**src/rtl/dmem_arbiter.sv**
```systemverilog
`default_nettype none
// ============================================================================
// Module   : dmem_arbiter
// Brief    : Bounded-burst round-robin arbiter sharing data_memory between the
//            processor datapath (port 0) and the boot/debug loader (port 1).
// Revision : 1.0 - initial release
// ============================================================================
module dmem_arbiter #(
    parameter int AW        = 32,
    parameter int DW        = 32,
    parameter int MAX_BURST = 4
) (
    input  logic          clock,
    input  logic          reset,
    input  logic          req0,
    input  logic          req1,
    input  logic          we0,
    input  logic          we1,
    input  logic [AW-1:0] addr0,
    input  logic [AW-1:0] addr1,
    input  logic [DW-1:0] wdata0,
    input  logic [DW-1:0] wdata1,
    input  logic [1:0]    size0,
    input  logic [1:0]    size1,
    output logic          gnt0,
    output logic          gnt1,
    output logic          rvalid0,
    output logic          rvalid1,
    output logic [DW-1:0] rdata0,
    output logic [DW-1:0] rdata1,
    output logic          err0,
    output logic          err1,
    output logic          stall0,
    output logic [AW-1:0] mem_addr,
    output logic          mem_re,
    output logic          mem_we,
    output logic [DW-1:0] mem_wdata,
    output logic [1:0]    mem_size,
    input  logic [DW-1:0] mem_rdata
);

    localparam int              c_CW       = (MAX_BURST < 1) ? 1 : $clog2(MAX_BURST + 1);
    localparam logic [c_CW-1:0] c_MAX      = c_CW'(MAX_BURST);
    localparam logic [c_CW-1:0] c_ONE      = c_CW'(1);
    localparam logic [1:0]      c_OWN_NONE = 2'd0;
    localparam logic [1:0]      c_OWN_P0   = 2'd1;
    localparam logic [1:0]      c_OWN_P1   = 2'd2;

    logic [1:0]      r_owner;
    logic            r_last;       // 1 = port 1 was granted last
    logic [c_CW-1:0] r_cnt;
    logic            r_pend_valid;
    logic            r_pend_port;
    logic            r_pend_rd;
    logic            r_pend_err;

    logic            w_gnt0;
    logic            w_gnt1;
    logic            w_gnt_any;
    logic            w_legal0;
    logic            w_legal1;
    logic            w_sel_we;
    logic            w_sel_legal;
    logic [1:0]      w_gnt_owner;
    logic [AW-1:0]   w_mem_addr;
    logic [DW-1:0]   w_mem_wdata;
    logic [1:0]      w_mem_size;
    logic            w_mem_re;
    logic            w_mem_we;
    logic            w_rvalid0;
    logic            w_rvalid1;

    function automatic logic f_legal(input logic [1:0] size, input logic [1:0] lsb);
        case (size)
            2'b00:   f_legal = 1'b1;
            2'b01:   f_legal = ~lsb[0];
            2'b11:   f_legal = (lsb == 2'b00);
            default: f_legal = 1'b0;
        endcase
    endfunction

    assign w_legal0 = f_legal(size0, addr0[1:0]);
    assign w_legal1 = f_legal(size1, addr1[1:0]);

    // Reset gates the grant so nothing reaches memory while reset is high.
    always_comb begin
        w_gnt0 = 1'b0;
        w_gnt1 = 1'b0;
        if (!reset) begin
            if (req0 && !req1) begin
                w_gnt0 = 1'b1;
            end else if (req1 && !req0) begin
                w_gnt1 = 1'b1;
            end else if (req0 && req1) begin
                if (r_owner == c_OWN_P0 && r_cnt < c_MAX) begin
                    w_gnt0 = 1'b1;
                end else if (r_owner == c_OWN_P1 && r_cnt < c_MAX) begin
                    w_gnt1 = 1'b1;
                end else if (r_last) begin
                    w_gnt0 = 1'b1;
                end else begin
                    w_gnt1 = 1'b1;
                end
            end
        end
    end

    assign w_gnt_any   = w_gnt0 | w_gnt1;
    assign w_gnt_owner = w_gnt1 ? c_OWN_P1 : c_OWN_P0;

    always_comb begin
        w_mem_addr  = '0;
        w_mem_wdata = '0;
        w_mem_size  = 2'b00;
        w_sel_we    = 1'b0;
        w_sel_legal = 1'b0;
        if (w_gnt0) begin
            w_mem_addr  = addr0;
            w_mem_wdata = wdata0;
            w_mem_size  = size0;
            w_sel_we    = we0;
            w_sel_legal = w_legal0;
        end else if (w_gnt1) begin
            w_mem_addr  = addr1;
            w_mem_wdata = wdata1;
            w_mem_size  = size1;
            w_sel_we    = we1;
            w_sel_legal = w_legal1;
        end
    end

    // Illegal accesses keep their slot but never strobe the memory.
    assign w_mem_re = w_gnt_any & ~w_sel_we & w_sel_legal;
    assign w_mem_we = w_gnt_any &  w_sel_we & w_sel_legal;

    always_ff @(posedge clock) begin
        if (reset) begin
            r_owner      <= c_OWN_NONE;
            r_last       <= 1'b1;
            r_cnt        <= '0;
            r_pend_valid <= 1'b0;
            r_pend_port  <= 1'b0;
            r_pend_rd    <= 1'b0;
            r_pend_err   <= 1'b0;
        end else if (w_gnt_any) begin
            if (r_owner == w_gnt_owner) begin
                r_cnt <= (r_cnt == c_MAX) ? r_cnt : r_cnt + c_ONE;
            end else begin
                r_owner <= w_gnt_owner;
                r_cnt   <= c_ONE;
            end
            r_last       <= w_gnt1;
            r_pend_valid <= 1'b1;
            r_pend_port  <= w_gnt1;
            r_pend_rd    <= ~w_sel_we & w_sel_legal;
            r_pend_err   <= ~w_sel_legal;
        end else begin
            r_owner      <= c_OWN_NONE;
            r_cnt        <= '0;
            r_pend_valid <= 1'b0;
        end
    end

    // Completions are suppressed combinationally during reset so a return
    // owed to the reset cycle is dropped rather than delivered.
    assign w_rvalid0 = ~reset & r_pend_valid & ~r_pend_port;
    assign w_rvalid1 = ~reset & r_pend_valid &  r_pend_port;

    assign gnt0      = w_gnt0;
    assign gnt1      = w_gnt1;
    assign stall0    = ~reset & req0 & ~w_gnt0;
    assign rvalid0   = w_rvalid0;
    assign rvalid1   = w_rvalid1;
    assign err0      = w_rvalid0 & r_pend_err;
    assign err1      = w_rvalid1 & r_pend_err;
    assign rdata0    = (w_rvalid0 & r_pend_rd) ? mem_rdata : '0;
    assign rdata1    = (w_rvalid1 & r_pend_rd) ? mem_rdata : '0;
    assign mem_addr  = w_mem_addr;
    assign mem_wdata = w_mem_wdata;
    assign mem_size  = w_mem_size;
    assign mem_re    = w_mem_re;
    assign mem_we    = w_mem_we;

endmodule
`default_nettype wire
```
**config.mk**
```make
export PLATFORM = asap7
export DESIGN_NAME = dmem_arbiter
export DESIGN_NICKNAME = d
export VERILOG_FILES = /design/src/rtl/dmem_arbiter.sv
export SDC_FILE = /design/constraint.sdc
export NUM_CORES = 1
export LEC_CHECK = 0
export BUFFER_PORTS_ARGS = -buffer_cell BUFx2_ASAP7_75t_R
export CAP_MARGIN = 15
export CORE_MARGIN = 1
export CORE_UTILIZATION = 32
export CORNER = BC
export CTS_BUF_LIST = BUFx4_ASAP7_75t_R
export CTS_CLUSTER_DIAMETER = 25
export DETAILED_ROUTE_END_ITERATION = 8
export GPL_TIMING_DRIVEN = 0
export MAX_ROUTING_LAYER = M5
export PLACE_DENSITY = 0.84
export SLEW_MARGIN = 0
export SYNTH_ARGS = -nofsm -noshare
export SYNTH_HDL_FRONTEND = slang
export SYNTH_SLANG_ARGS = --single-unit
export TNS_END_PERCENT = 1
```
**constraint.sdc**
```tcl
# times in ps, capacitances in fF
create_clock -name clock -period 255 [get_ports clock]
set_input_delay 51 -clock clock [delete_from_list [all_inputs] [get_ports clock]]
set_output_delay 51 -clock clock [all_outputs]
set_load 2 [all_outputs]
```
**asap7_excerpts/config.mk**
```make
# Some lines of asap7/config.mk
# A value set with ?= is a default, which the design's own settings replace.
export DONT_USE_CELLS          = *x1p*_ASAP7* *xp*_ASAP7*
export DONT_USE_CELLS          += SDF* ICG*
export MIN_ROUTING_LAYER       ?= M2
export MIN_CLK_ROUTING_LAYER   ?= M4
export MAX_ROUTING_LAYER       ?= M7
```
**asap7_excerpts/tech.lef**
```lef
# Some lines of asap7/lef/asap7_tech_1x_201209.lef
LAYER M1
  TYPE ROUTING ;
  DIRECTION VERTICAL ;
  PITCH 0.036 ;
  WIDTH 0.018 ;
END M1
LAYER M2
  TYPE ROUTING ;
  DIRECTION HORIZONTAL ;
  WIDTH 0.018 ;
  PITCH 0.045 0.036 ;
END M2
LAYER M3
  TYPE ROUTING ;
  DIRECTION VERTICAL ;
  PITCH 0.036 ;
  WIDTH 0.018 ;
END M3
LAYER M4
  TYPE ROUTING ;
  DIRECTION HORIZONTAL ;
  PITCH 0.048 ;
  WIDTH 0.024 ;
END M4
LAYER M5
  TYPE ROUTING ;
  DIRECTION VERTICAL ;
  PITCH 0.048 ;
  WIDTH 0.024 ;
END M5
LAYER M6
  TYPE ROUTING ;
  DIRECTION HORIZONTAL ;
  PITCH 0.064 ;
  WIDTH 0.032 ;
END M6
LAYER M7
  TYPE ROUTING ;
  DIRECTION VERTICAL ;
  PITCH 0.064 ;
  WIDTH 0.032 ;
  TYPE ROUTING ;
  DIRECTION VERTICAL ;
END M7
# Some lines of asap7/lef/asap7sc7p5t_28_R_1x_220121a.lef
SITE asap7sc7p5t
  CLASS CORE ;
  SIZE 0.054 BY 0.270 ;
END asap7sc7p5t
```
**asap7_excerpts/setRC.tcl**
```tcl
# Some lines of asap7/setRC.tcl
# Resistance in kohm and capacitance in fF, per um of wire. Final timing uses extracted values instead.
set_layer_rc -layer M2 -resistance 4.62311E-02 -capacitance 1.84542E-01
set_layer_rc -layer M3 -resistance 3.63251E-02 -capacitance 1.53955E-01
set_layer_rc -layer M4 -resistance 2.03083E-02 -capacitance 1.89434E-01
set_layer_rc -layer M5 -resistance 1.93005E-02 -capacitance 1.71593E-01
set_layer_rc -layer M6 -resistance 1.18619E-02 -capacitance 1.76146E-01
set_layer_rc -layer M7 -resistance 1.25311E-02 -capacitance 1.47030E-01
set_wire_rc -signal -resistance 3.23151E-02 -capacitance 1.73323E-01
set_wire_rc -clock -resistance 5.13971E-02 -capacitance 1.44549E-01
```
**asap7_excerpts/cells.lib**
```liberty
/* An excerpt, not the whole library; the values are those that the flow read. Cells: for some kinds
   of gate, the type with the most total area after synthesis (run 1). It also covers part of the
   worst setup path after layout (run 1). Delay tables are given for some arcs of that path. The
   other tables are samples, cut to their first index points. All files have the units and
   conditions of the first. Other cells, attributes and tables are omitted. */
/* asap7/lib/NLDM/asap7sc7p5t_AO_RVT_FF_nldm_211120.lib.gz */
library (asap7sc7p5t_AO_RVT_FF_nldm_211120) {
  delay_model : table_lookup;
  capacitive_load_unit (1,ff);
  leakage_power_unit : "1pW";
  time_unit : "1ps";
  voltage_unit : "1V";
  nom_temperature : 0;
  nom_voltage : 0.77;
  operating_conditions (PVT_0P77V_0C) {
    process : 1;
    temperature : 0;
    voltage : 0.77;
  }
  power_lut_template (power_template_7x7_x1) {
    variable_1 : input_transition_time;
    variable_2 : total_output_net_capacitance;
  }
  cell (AO32x1_ASAP7_75t_R) {
    area : 0.11664;
    leakage_power () {
      value : 81.0493;
    }
    pin (Y) {
      direction : output;
      function : "(A1 * A2 * A3) + (B1 * B2)";
      max_capacitance : 46.08;
      internal_power () {
        related_pin : "B2";
        when : "(!A1 * !A2 * !A3 * B1)";
        rise_power (power_template_7x7_x1) {
          index_1 ("5, 10, 20");
          index_2 ("0.72, 1.44, 2.88");
          values ( \
            "0.130127, 0.134861, 0.140233", \
            "0.126424, 0.130827, 0.136158", \
            "0.122802, 0.124407, 0.130467" \
          );
        }
      }
    }
    pin (A1) {
      direction : input;
      capacitance : 0.555933;
      rise_capacitance : 0.551033;
      fall_capacitance : 0.555933;
    }
    pin (A2) {
      direction : input;
      capacitance : 0.469737;
      rise_capacitance : 0.469737;
      fall_capacitance : 0.466388;
    }
    pin (A3) {
      direction : input;
      capacitance : 0.517448;
      rise_capacitance : 0.517448;
      fall_capacitance : 0.513832;
    }
    pin (B1) {
      direction : input;
      capacitance : 0.485909;
      rise_capacitance : 0.485159;
      fall_capacitance : 0.485909;
    }
    pin (B2) {
      direction : input;
      capacitance : 0.443089;
      rise_capacitance : 0.443089;
      fall_capacitance : 0.437955;
    }
  }
}
/* asap7/lib/NLDM/asap7sc7p5t_INVBUF_RVT_FF_nldm_220122.lib.gz */
library (asap7sc7p5t_INVBUF_RVT_FF_nldm_211120) {
  lu_table_template (delay_template_7x7_x1) {
    variable_1 : input_net_transition;
    variable_2 : total_output_net_capacitance;
  }
  cell (BUFx2_ASAP7_75t_R) {
    area : 0.0729;
    leakage_power () {
      value : 86.9786;
    }
    pin (Y) {
      direction : output;
      function : "A";
      max_capacitance : 92.16;
    }
    pin (A) {
      direction : input;
      capacitance : 0.577042;
      rise_capacitance : 0.577042;
      fall_capacitance : 0.576706;
    }
  }
  cell (BUFx3_ASAP7_75t_R) {
    area : 0.08748;
    pin (Y) {
      direction : output;
      function : "A";
      max_capacitance : 92.16;
      timing () {
        related_pin : "A";
        timing_sense : positive_unate;
        timing_type : combinational;
        cell_fall (delay_template_7x7_x1) {
          index_1 ("5, 10, 20, 40, 80, 160, 320");
          index_2 ("1.44, 2.88, 5.76, 11.52, 23.04, 46.08, 92.16");
          values ( \
            "12.1753, 13.7857, 16.5021, 21.2998, 30.376, 48.2728, 83.9723", \
            "13.7892, 15.4008, 18.1104, 22.91, 31.9999, 49.9048, 85.5989", \
            "16.8735, 18.4813, 21.196, 26.0084, 35.091, 52.977, 88.6855", \
            "21.4569, 23.1935, 26.0286, 30.9357, 40.0614, 57.9568, 93.6266", \
            "27.9178, 29.7985, 32.795, 37.8172, 47.0131, 64.9496, 100.498", \
            "36.7644, 38.8452, 42.1467, 47.4446, 56.6964, 74.5096, 110.114", \
            "49.6091, 51.953, 55.6697, 61.3955, 71.0156, 88.8578, 124.479" \
          );
        }
      }
    }
    pin (A) {
      direction : input;
      capacitance : 0.693513;
      rise_capacitance : 0.693366;
      fall_capacitance : 0.693513;
    }
  }
}
/* asap7/lib/NLDM/asap7sc7p5t_SIMPLE_RVT_FF_nldm_211120.lib.gz */
library (asap7sc7p5t_SIMPLE_RVT_FF_nldm_250407) {
  lu_table_template (delay_template_7x7) {
    variable_1 : input_net_transition;
    variable_2 : total_output_net_capacitance;
  }
  cell (AND2x2_ASAP7_75t_R) {
    area : 0.08748;
    cell_leakage_power : 91.3895;
    leakage_power () {
      value : 91.3895;
    }
    pin (Y) {
      direction : output;
      function : "(A * B)";
      max_capacitance : 92.16;
    }
    pin (A) {
      direction : input;
      capacitance : 0.565527;
      rise_capacitance : 0.565527;
      fall_capacitance : 0.554236;
    }
    pin (B) {
      direction : input;
      capacitance : 0.577011;
      rise_capacitance : 0.576139;
      fall_capacitance : 0.577011;
    }
  }
  cell (AND2x4_ASAP7_75t_R) {
    area : 0.1458;
    pin (Y) {
      direction : output;
      function : "(A * B)";
      max_capacitance : 184.32;
      timing () {
        related_pin : "B";
        timing_sense : positive_unate;
        timing_type : combinational;
        cell_fall (delay_template_7x7) {
          index_1 ("5, 10, 20, 40, 80, 160, 320");
          index_2 ("2.88, 5.76, 11.52, 23.04, 46.08, 92.16, 184.32");
          values ( \
            "13.4097, 15.6306, 19.4285, 26.3921, 39.9107, 66.7914, 120.504", \
            "15.0591, 17.2763, 21.0805, 28.056, 41.5883, 68.4676, 122.182", \
            "18.1853, 20.4022, 24.2237, 31.2055, 44.7275, 71.606, 125.311", \
            "22.8465, 25.1844, 29.1194, 36.151, 49.6807, 76.5876, 130.276", \
            "29.4255, 31.9446, 36.0334, 43.1891, 56.745, 83.6354, 137.277", \
            "38.9114, 41.6978, 46.0951, 53.4062, 66.9431, 93.8218, 147.538", \
            "52.9285, 56.0654, 60.989, 68.76, 82.4156, 109.209, 162.919" \
          );
        }
      }
    }
    pin (A) {
      direction : input;
      capacitance : 1.12829;
      rise_capacitance : 1.12829;
      fall_capacitance : 1.10568;
    }
    pin (B) {
      direction : input;
      capacitance : 1.0873;
      rise_capacitance : 1.08537;
      fall_capacitance : 1.0873;
    }
  }
}
/* asap7/lib/NLDM/asap7sc7p5t_SEQ_RVT_FF_nldm_220123.lib */
library (asap7sc7p5t_SEQ_RVT_FF_nldm_220123) {
  lu_table_template (delay_template_7x7) {
    variable_1 : input_net_transition;
    variable_2 : total_output_net_capacitance;
  }
  cell (DFFHQNx1_ASAP7_75t_R) {
    area : 0.2916;
    leakage_power () {
      value : 150.698;
    }
    pin (QN) {
      direction : output;
      function : "IQN";
      max_capacitance : 46.08;
      timing () {
        related_pin : "CLK";
        timing_sense : non_unate;
        timing_type : rising_edge;
        cell_fall (delay_template_7x7) {
          index_1 ("5, 10, 20, 40, 80, 160, 320");
          index_2 ("0.72, 1.44, 2.88, 5.76, 11.52, 23.04, 46.08");
          values ( \
            "32.221, 35.789, 41.5655, 50.4255, 65.2031, 92.4605, 145.878", \
            "33.746, 37.3171, 43.095, 51.954, 66.7169, 93.9906, 147.409", \
            "36.461, 40.0331, 45.8049, 54.6668, 69.46, 96.7046, 150.123", \
            "40.3932, 43.9543, 49.7248, 58.5865, 73.3693, 100.627, 154.045", \
            "45.564, 49.1282, 54.8955, 63.7651, 78.5317, 105.809, 159.231", \
            "52.3004, 55.8437, 61.6145, 70.4879, 85.2735, 112.537, 165.966", \
            "60.604, 64.1543, 69.9242, 78.7897, 93.5819, 120.861, 174.31" \
          );
        }
      }
    }
    pin (CLK) {
      direction : input;
      capacitance : 0.52201;
      rise_capacitance : 0.517449;
      fall_capacitance : 0.52201;
    }
    pin (D) {
      direction : input;
      capacitance : 0.62135;
      rise_capacitance : 0.62135;
      fall_capacitance : 0.619256;
    }
    ff (IQN,IQNN) {
      clocked_on : "CLK";
      next_state : "!D";
    }
  }
}
```
======== Cells and area after synthesis (run 1), for the excerpt's cell types ========
instances and area
  cell type         count  area of all instances (um^2)
  AO32x1            67     7.815
  AND2x2            69     6.036
  DFFHQNx1          10     2.916
  BUFx2             19     1.385
  BUFx3             6      0.525
  other types (18)  61     6.153
  all cells         232    24.830

======== Cell delays on the worst setup path of the routed design (run 1) ========
Extracted parasitics: loads include the wires, and delays are computed at the effective capacitance, not at the whole load.
launch
  kind .................................... register to output
  launch clock arrival .................... 35.8 ps
arcs
  cell type  pins       transitions   input wire delay (ps)  slew at the input (ps)  fanout  output load (fF)  arc delay (ps)
  DFFHQNx1   CLK to QN  rise to fall  0.0                    12.1                    3       3.06              44.1
  AO21x1     A1 to Y    fall to fall  0.3                    26.0                    2       1.88              23.2
  AND2x4     B to Y     fall to fall  0.1                    13.3                    3       3.03              16.1
  OR3x2      B to Y     fall to fall  0.3                    7.7                     5       4.19              29.3
  BUFx6f     A to Y     fall to fall  0.5                    18.2                    8       10.98             18.5
  BUFx6f     A to Y     fall to fall  2.7                    16.7                    5       3.92              15.7
  AO32x1     A1 to Y    fall to fall  0.8                    7.7                     1       0.95              20.4
  BUFx3      A to Y     fall to fall  0.1                    9.8                     1       2.47              14.7
end of the path
  arrival ................................. 223.0 ps
  data required time ...................... 204.0 ps
  setup slack ............................. -19.0 ps

==> results of run 1 <==
## logic make-up after synthesis
| kind of cell | after synthesis |
|---|---|
| compound gates | 89 |
| xor+xnor | 1 |
| buf+inv | 43 |
| flops | 10 |
| simple gates | 89 |
## synth_stat cells, drive strengths merged
cell type / count
AND2: 69
OAI21: 1
AOI21: 3
INV: 13
AO32: 67
AOI22: 3
XNOR2: 1
OA31: 2
AO21: 2
OR2: 1
NAND2: 2
AOI211: 2
DFFHQN: 10
OA21: 7
AO22: 1
NOR2: 9
AND3: 2
OA211: 1
OR3: 6
BUF: 30
## final timing paths
path	slack (ps)	from	to
worst max-delay path	-19	r_cnt[2]$_SDFFE_PP0N_	mem_wdata[24]
worst min-delay path	30	req1	r_owner[0]$_SDFFE_PP0N_
worst max register to register	68	r_owner[0]$_SDFFE_PP0N_	r_pend_err$_SDFFE_PP0P_
worst min register to register	51	r_cnt[1]$_SDFFE_PP0N_	r_cnt[2]$_SDFFE_PP0N_
## worst max-delay path, cell delays in order (launching register included)
cell	delay, ps
DFFHQNx1	44
AO21x1	23
AND2x4	16
OR3x2	29
BUFx6f	19
BUFx6f	16
AO32x1	20
BUFx3	15
## metrics by stage
| stage | total power, mW | setup WS (ps) |
|---|---|---|
| floorplan | 0.173 | 35.1 |
| global placement | 0.280 | 13.0 |
| detailed placement | 0.282 | 11.8 |
| CTS | 0.357 | -15.5 |
| global route | 0.371 | -22.7 |
| finish | 0.360 | -19.0 |
## sequential cells by signal (all words and copies together), names as in the netlist
name,cells
r_cnt,3
r_last,1
r_owner,2
r_pend_err,1
r_pend_port,1
r_pend_rd,1
r_pend_valid,1
## metal layers
| metal | vias up | GRT usage, % |
|---|---|---|
| M1 | 1538 | - |
| M2 | 1958 | 26.8 |
| M3 | 463 | 26.6 |
| M4 | 133 | 8.34 |
| M5 | 0 | 7.70 |
| M6 | 0 | - |
| M7 | - | - |
## layout by cell type, fill, tap and decap left out
cell / synthesis / routed
AO21x1: 2 / 2
AOI22x1: 3 / 3
OA31x2: 2 / 2
AND3x1: 2 / 2
OR3x1: 6 / 5
AO22x1: 1 / 1
OA21x2: 7 / 7
INVx1: 11 / 11
DFFHQNx1: 10 / 10
OA211x2: 1 / 1
AO32x1: 67 / 67
BUFx12f: 0 / 1
NOR2x1: 9 / 9
AND2x4: 0 / 1
OR3x2: 0 / 1
BUFx3: 6 / 70
AOI211x1: 2 / 2
XNOR2x2: 1 / 1
INVx2: 2 / 3
AOI21x1: 3 / 3
OAI21x1: 1 / 1
BUFx4: 0 / 3
AND2x2: 69 / 68
BUFx2: 19 / 263
NAND2x1: 2 / 2
OR2x6: 1 / 1
BUFx6f: 5 / 15
## power by group
group | internal (mW) | switching, mW
logic | 0.141 | 0.0989
clock network | 0.0293 | 0.0226
registers | 0.0643 | 0.00465
## what timing repair did
action                                  in CTS  in global routing
resized for setup                           88                  3
endpoints found under the hold margin        0                  0
setup buffers                                6                  1
endpoints found under the setup margin      68                 69
cloned                                       5                  0
pin swaps                                   30                 11
## layout make-up
class	instances	area [um2]	area share, %
Clock buffer	3	0.306	0.586
Sequential cell	10	2.92	5.58
Buffer	30	3.13	6.00
Multi-Input combinational cell	179	18.7	35.9
Clock inverter	1	0.0583	0.112
Timing Repair Buffer	319	24.6	47.1
Tap cell	64	1.87	3.57
Inverter	13	0.598	1.14
==> reports/qor.yml, run 1 <==
period_share_pct: 107
drc: 0
dp_hpwl_um: 1230
fillers: 452
hold_class: "in -> reg"
synth_cell_types: 23
hold_buffers: 0
antenna_cells: 0
drt_pass1_iterations: 4
clkTransAtPathRegs_ps: 12
setup_slack_ps: -19.0
yosysWarnings: 1
die-area_um2: 117
drive_gt1_share_pct: 78.7
ys_seq_elements: 10
stdcell_count: 619
setup_viol: 68
crit_fanout: 8
wl_per_cell_um: 2.33
final_area_um2: 52.2
die_y_um: 10.8
synth_compound_area_share_pct: 42.9
synth_area_per_cell_um2: 0.107
cts_tree: "built"
vias: 4092
m4_length_um: 272
max_clock_freq_mhz: 3650
grt_pass1_vias: 4106
cts_made_buffers: 3
synth_nets: 402
synth_top_area_share_pct: 31.5
ant_nets: 0
cts_sinks: 10
powerDensity_mw_per_mm2: 6900
m2_length_um: 421
synth_comb_area_leader: "compound AO/OA/AOI/OAI gates"
p_leak_nw: 36.0
rsz0062_at_grt: "yes"
maxSlewViolCount: 0
nNetsFinal: 726
gp_congestion: 0.688
synthAdderAreaFrac_pct: 0
arrival_ps: 223
timing.hold.ws_ps: 30.0
ys_seq_area_share_pct: 11.7
utilization_pct: 69.1
portBuffers: 307
placed_cell_area_um2: 49.1
overflow: 0
relSlewSlack_pct: 88.0
rows: 32
finalCriticalPeriod_ps: 274
topRoutingLayerUsed: "M5"
violations: "negative setup slack"
wl_m3_um: 585
required_ps: 204
clock_skew_ps: 1.49
via_per_inst: 6.61
yosys.area.top_type: "AO32x1"
die_x_um: 10.8
dpl.cell_count: 603
grt_max_degree: 11
core_region_area_um2: 75.6
synthSimpleGateAreaFrac_pct: 31.7
synth_area_um2: 24.8
gr-usage-all-layers_pct: 18.3
insertion_delay_ps: 36
synthCells: 232
crit_path_end_kind: "output pin"
maxCapViolCount: 0
wl_um: 1450
hold_path_depth: 2
tightest_slew_ps: 38.5
io_pins: 309
root_buffer: "BUFx4"
critPathKind: "reg -> out"
ys_top_cells_by_area: "AO32x1 (31%), AND2x2 (24%), DFFHQNx1 (12%)"
drt_iter0_markers: 87
htreeDepth: 1
start_util_pct: 32.9
hold_viol: 0
status: "finished, violations left"
grt_first_pass_wirelength_um: 2050
areaGrowthSynthToFinish_pct: 110
max-vdd-ir-drop_v: 0.00238
critPathLaunchType: "flip-flop"
yosys.area_share.xor_xnor_pct: 0.646
clk_path_buf_depth: 2
setup_tns_ps: -1037
ff2ff_path_depth: 7
(Power assumes the default switching activity.)
==> inputs of run 2 (changes only) <==
Settings changed: CORE_UTILIZATION 32 to 34, PLACE_DENSITY 0.84 to 0.89.
Clock period 255 ps to 350 ps, I/O delays scaled along.
==> run 2 against run 1 <==
  * The flow now finishes without violations
  * Hold slack better by 19 ps
  * Clock skew shrank 0.12 ps
  * Sequential share of layout area increased by 0.32 points
  * Combinational power is 35% lower
  * Clock power fell by 28%
  * Critical endpoint is now mem_wdata[19]
  * Register-to-register slack improved by 100 ps
  * Global-route usage grew 0.85 points
  * Sequential power is 27% lower
  * Cell area shrank 5.5%
  * Largest cell class unchanged
  * Cell count decreased by 2.3%
  * Via count is 0.49% lower
==> reports/qor.yml, run 2 (synthesized netlist as in run 1, its figures left out) <==
start_util_pct: 35.0  # was 32.9%
overflow: 0  # unchanged
final_common_cell: "BUFx2"  # unchanged
gr-usage-all-layers_pct: 19.2  # was 18.3%
r2r_slack_ps: 173  # was 68 ps
max-vdd-ir-drop_v: 0.00137  # was 0.00238 V
setup_slack_ps: 46.9  # was -19.0 ps
hold_buffers: 0  # unchanged
clkTransAtPathRegs_ps: 12  # about the same
antenna_cells: 0  # unchanged
crit_slowest_cell: "DFFHQNx1"  # unchanged
worst-path-buf-inv: 4  # was 3
cts_setup_buffers: 0  # was 6
hp-start: "req1"  # unchanged
ff2ff_path_depth: 6  # was 7
hold_viol: 0  # unchanged
status: "complete, no violations"  # was finished, violations left
die_x_um: 10.5  # was 10.8 um
grt_pass1_vias: 3984  # was 4106
hold_path_depth: 2  # unchanged
crit_path_end_kind: "output pin"  # unchanged
die-area_um2: 111  # was 117 um2
place_ws_ps: 68.5  # was 11.8 ps
cts_sinks: 10  # unchanged
relSlewSlack_pct: 88.8  # was 88.0%
grt_max_degree: 11  # unchanged
max_clock_freq_mhz: 3300
final_cell_mix: "BUFx2 (326), AND2x2 (69), AO32x1 (67)"  # was BUFx2 (263), BUFx3 (70), AND2x2 (68)
maxSlewViolCount: 0  # unchanged
dp_hpwl_um: 1290  # was 1230 um
hold_path_end: "r_owner[0]$_SDFFE_PP0N_"  # unchanged
cts_tree: "built"  # unchanged
via_per_inst: 6.73  # was 6.61
total_power_mw: 0.243  # was 0.360 mW
powerDensity_mw_per_mm2: 4920  # was 6900 mW/mm2
wl_um: 1450  # unchanged
grt_first_pass_wirelength_um: 2050  # about the same
largest_reg_flops: 3  # unchanged
htreeDepth: 1  # unchanged
drt_pass1_iterations: 4  # unchanged
critPathLaunchType: "flip-flop"  # unchanged
rows: 31  # was 32
cts_made_buffers: 3  # unchanged
wl_per_cell_um: 2.39  # was 2.33 um
die_y_um: 10.5  # was 10.8 um
ant_nets: 0  # unchanged
finalCriticalPeriod_ps: 303
path_cells: "INVx2 > OA21x2 > AOI211x1 > BUFx6f > BUFx2 > AO32x1 > BUFx2"  # was AO21x1 > AND2x4 > OR3x2 > BUFx6f > BUFx6f > AO32x1 > BUFx3
portBuffers: 307  # unchanged
largest-register: "r_cnt"  # unchanged
required_ps: 280  # was 204 ps
rsz0062_at_grt: "no"  # was yes
critPathKind: "reg -> out"  # unchanged
clk_path_buf_depth: 2  # unchanged
period_share_pct: 86.6
io_pins: 309  # unchanged
tightest_slew_ps: 35.8  # was 38.5 ps
setup_tns_ps: 0  # was -1037 ps
gp_congestion: 0.740  # was 0.688
slowest_delay_ps: 43  # was 44 ps
maxCapViolCount: 0  # unchanged
cp_common_cell: "BUFx2"  # was BUFx6f
utilization_pct: 69.6  # was 69.1%
drive_gt1_share_pct: 78.1  # was 78.7%
root_buffer: "BUFx4"  # unchanged
areaGrowthSynthToFinish_pct: 98.9  # was 110%
largestRegisters: "r_cnt: 3 flops, r_owner: 2 flops"  # unchanged
p_leak_nw: 32.4  # was 36.0 nW
r2r-start: "r_cnt[2]$_SDFFE_PP0N_"  # was r_owner[0]$_SDFFE_PP0N_
core_region_area_um2: 71.0  # was 75.6 um2
setup_viol: 0  # was 68
arrival_ps: 233  # was 223 ps
cts_resized: 0  # was 88
drc: 0  # unchanged
path_delay_family: "compound AO/OA/AOI/OAI gates"  # was buffers and inverters
crit_fanout: 10  # was 8
nNetsFinal: 714  # was 726
reg2reg_to: "r_pend_rd$_SDFFE_PP0P_"  # was r_pend_err$_SDFFE_PP0P_
clock_skew_ps: 1.36  # was 1.49 ps
hold_class: "in -> reg"  # unchanged
insertion_delay_ps: 36  # about the same
vias: 4072  # was 4092
drt_iter0_markers: 74  # was 87
[run 2: cell count changes in the layout (fill, tap and decap cells not counted)]
| cell | change |
|---|---|
| AND2x2 | +1 |
| AND2x4 | -1 |
| BUFx12f | -1 |
| BUFx2 | +63 |
| BUFx3 | -64 |
| BUFx6f | -10 |
| OR3x1 | +1 |
| OR3x2 | -1 |
[run 2: metrics by stage]
| step | instance area (um2) | std cells | hold WS [ps] |
|---|---|---|---|
| 2_1_floorplan | 24.8 | 232 | 48.5 |
| 3_3_place_gp | 49.0 | 601 | 50.0 |
| 3_5_place_dp | 49.0 | 601 | 52.1 |
| 4_1_cts | 49.4 | 605 | 49.1 |
| 5_1_grt | 49.4 | 605 | 49.3 |
| 6_report | 49.4 | 605 | 49.1 |
[run 2: layout make-up]
class,instances,area (um2)
Timing Repair Buffer,307,22.4
Buffer,30,2.64
Clock buffer,3,0.306
Multi-Input combinational cell,179,18.7
Tap cell,62,1.81
Clock inverter,1,0.0583
Sequential cell,10,2.92
Fill cell,423,21.6
Inverter,13,0.598
[run 2: routing by layer]
layer	wire, um	vias to the layer above	part of all wire [%]	global-route usage [%]
M1	-	1514	-	-
M2	406	1911	28	28.1
M3	559	492	39	26.2
M4	309	155	21	10.2
M5	169	0	12	8.66
M6	0	0	0	-
M7	0	-	0	-
[run 2: report_power, final]
part,leakage [nW],total [mW],internal [mW],switching (mW)
sequential,1.59,0.0502,0.0469,0.00332
clock,0.261,0.0373,0.0213,0.0160
combinational,30.5,0.155,0.0865,0.0689
[run 2: worst max path at each step]
stage                          startpoint            end  cells past startpoint
finish              r_cnt[2]$_SDFFE_PP0N_  mem_wdata[19]                      7
global route        r_cnt[2]$_SDFFE_PP0N_  mem_wdata[19]                      7
CTS                 r_cnt[2]$_SDFFE_PP0N_  mem_wdata[19]                      7
detailed placement                  reset  mem_wdata[19]                      8
global placement                    reset  mem_wdata[19]                      8
floorplan                            req1  mem_wdata[11]                      6
==> inputs of run 3 (changes only) <==
Settings changed: RECOVER_POWER from default to 25.
==> run 3 against run 2 <==
  * Clock skew is the same
  * Total power shrank 0.56%
  * Hold slack barely moved
  * Register-to-register slack got worse by 9 ps
  * Cell count unchanged
  * Core utilization fell by 0.25 points
  * Non-clock buffer count unchanged
  * Critical path depth is the same
  * Setup slack worse by 7.9 ps
  * Clock-buffer cell count stayed put
  * Combinational power hardly changed
  * Largest cell class unchanged
  * Largest power group unchanged
==> reports/qor.yml, run 3 (synthesized netlist as in run 1, its figures left out) <==
portBuffers: 307  # unchanged
insertion_delay_ps: 36  # about the same
grt_pass1_vias: 3984  # unchanged
drc: 0  # unchanged
crit_path_end_kind: "output pin"  # unchanged
dp_hpwl_um: 1290  # unchanged
grt_first_pass_wirelength_um: 2050  # unchanged
wl_um: 1440  # was 1450 um
die_y_um: 10.5  # unchanged
hold_path_depth: 2  # unchanged
wl_m3_um: 558  # was 559 um
powerDensity_mw_per_mm2: 4910  # was 4920 mW/mm2
critPathKind: "reg -> out"  # unchanged
rsz0062_at_grt: "no"  # unchanged
total_power_mw: 0.241  # was 0.243 mW
via_per_inst: 6.74  # was 6.73
ff2ff_path_depth: 6  # unchanged
m2_length_um: 407  # was 406 um
required_ps: 280  # about the same
power_frac_seq_pct: 20.8  # was 20.7%
clkTransAtPathRegs_ps: 12  # about the same
hold_viol: 0  # unchanged
final_common_cell: "BUFx2"  # unchanged
wl_per_cell_um: 2.39  # about the same
vias: 4077  # was 4072
largest_reg_flops: 3  # unchanged
cts_resized: 0  # unchanged
hold_class: "in -> reg"  # unchanged
nNetsFinal: 714  # unchanged
die_x_um: 10.5  # unchanged
overflow: 0  # unchanged
core_region_area_um2: 71.0  # unchanged
clock_power_share_pct: 15.4  # about the same
htreeDepth: 1  # unchanged
drt_iter0_markers: 74  # unchanged
switching_share_pct: 36.4  # was 36.3%
clock_skew_ps: 1.36  # unchanged
p_sw_mw: 0.0878  # was 0.0882 mW
rows: 31  # unchanged
areaGrowthSynthToFinish_pct: 98.2  # was 98.9%
clk_path_buf_depth: 2  # unchanged
crit_slowest_cell: "DFFHQNx1"  # unchanged
setup_tns_ps: 0  # unchanged
topRoutingLayerUsed: "M5"  # unchanged
cts_sinks: 10  # unchanged
grt_max_degree: 11  # unchanged
utilization_pct: 69.3  # was 69.6%
final_cell_mix: "BUFx2 (328), AND2x2 (69), AO32x1 (67)"  # was BUFx2 (326), AND2x2 (69), AO32x1 (67)
power.internal_mw: 0.154  # was 0.155 mW
cts_setup_buffers: 0  # unchanged
largest-register: "r_cnt"  # unchanged
drt_pass1_iterations: 4  # unchanged
p_leak_nw: 32.1  # was 32.4 nW
slowest_delay_ps: 42  # was 43 ps
cts_made_buffers: 3  # unchanged
path_cells: "INVx1 > OA21x2 > OR3x1 > BUFx2 > BUFx6f > AO32x1 > BUFx2"  # was INVx2 > OA21x2 > AOI211x1 > BUFx6f > BUFx2 > AO32x1 > BUFx2
critPathLaunchType: "flip-flop"  # unchanged
die-area_um2: 111  # unchanged
drive_gt1_share_pct: 77.7  # was 78.1%
gr-usage-all-layers_pct: 19.2  # unchanged
start_util_pct: 35.0  # unchanged
period_share_pct: 88.8  # was 86.6%
antenna_cells: 0  # unchanged
max-vdd-ir-drop_v: 0.00137  # about the same
setup_viol: 0  # unchanged
status: "complete, no violations"  # unchanged
maxSlewViolCount: 0  # unchanged
root_buffer: "BUFx4"  # unchanged
m4_length_um: 310  # was 309 um
io_pins: 309  # unchanged
cts_tree: "built"  # unchanged
cp_common_cell: "BUFx2"  # unchanged
combPwrFrac_pct: 63.8  # was 64.0%
timing.hold.ws_ps: 49.1  # about the same
gp_congestion: 0.740  # unchanged
ant_nets: 0  # unchanged
largestRegisters: "r_cnt: 3 flops, r_owner: 2 flops"  # unchanged
tightest_slew_ps: 35.8  # unchanged
maxCapViolCount: 0  # unchanged
finalCriticalPeriod_ps: 311  # was 303 ps
arrival_ps: 241  # was 233 ps
hold_buffers: 0  # unchanged
relSlewSlack_pct: 88.8  # unchanged
max_clock_freq_mhz: 3220  # was 3300 MHz
crit_fanout: 10  # unchanged
## run 3: cell types whose count changed in the layout (fill, tap and decap cells not counted)
| cell | change |
|---|---|
| BUFx2 | +2 |
| OR2x4 | +1 |
| INVx1 | +2 |
| BUFx6f | -1 |
| BUFx3 | -1 |
| OR2x6 | -1 |
| INVx2 | -2 |
## run 3: path summary, 6_finish.rpt
check                            end                  start  slack (ps)
max                    mem_wdata[19]  r_cnt[2]$_SDFFE_PP0N_          39
min          r_owner[0]$_SDFFE_PP0N_                   req1          49
max reg2reg      r_last$_SDFFE_PP1P_  r_cnt[2]$_SDFFE_PP0N_         164
min reg2reg    r_cnt[2]$_SDFFE_PP0N_  r_cnt[1]$_SDFFE_PP0N_          53
## run 3: final cells by class
class / instances / area (um2)
multi-input combinational: 179 / 18.6
clock inverter: 1 / 0.0583
fill: 425 / 21.8
sequential: 10 / 2.92
buffer: 30 / 2.55
timing repair buffer: 307 / 22.4
inverter: 13 / 0.569
tap: 62 / 1.81
clock buffer: 3 / 0.306
## run 3: worst max-delay path: cells and delay by family (launching register included)
family          cells  cell delay (ps)
flops               1               42
buf+inv             4               80
compound gates      2               49
simple gates        1               30
## run 3: per-stage QoR
step                      setup slack, ps  area, um2  instances
after CTS                            51.4       49.4        605
after floorplan                      92.1       24.8        232
after global placement               69.9       49.0        601
after global routing                 32.9       49.2        605
final                                39.0       49.2        605
after detailed placement             68.5       49.0        601
## run 3: power by group through the flow
stage | logic, mW | registers, mW | clock network (mW)
after global routing | 0.160 | 0.0504 | 0.0390
after detailed placement | 0.155 | 0.0514 | 0
after global placement | 0.153 | 0.0513 | 0
after floorplan | 0.0752 | 0.0510 | 0
after CTS | 0.155 | 0.0502 | 0.0374
final | 0.154 | 0.0502 | 0.0373
## run 3: routing by layer
| layer | up-vias | global-route usage (%) |
|---|---|---|
| M7 | - | - |
| M6 | 0 | - |
| M5 | 0 | 8.66 |
| M4 | 153 | 10.2 |
| M3 | 502 | 26.2 |
| M2 | 1908 | 28.1 |
| M1 | 1514 | - |
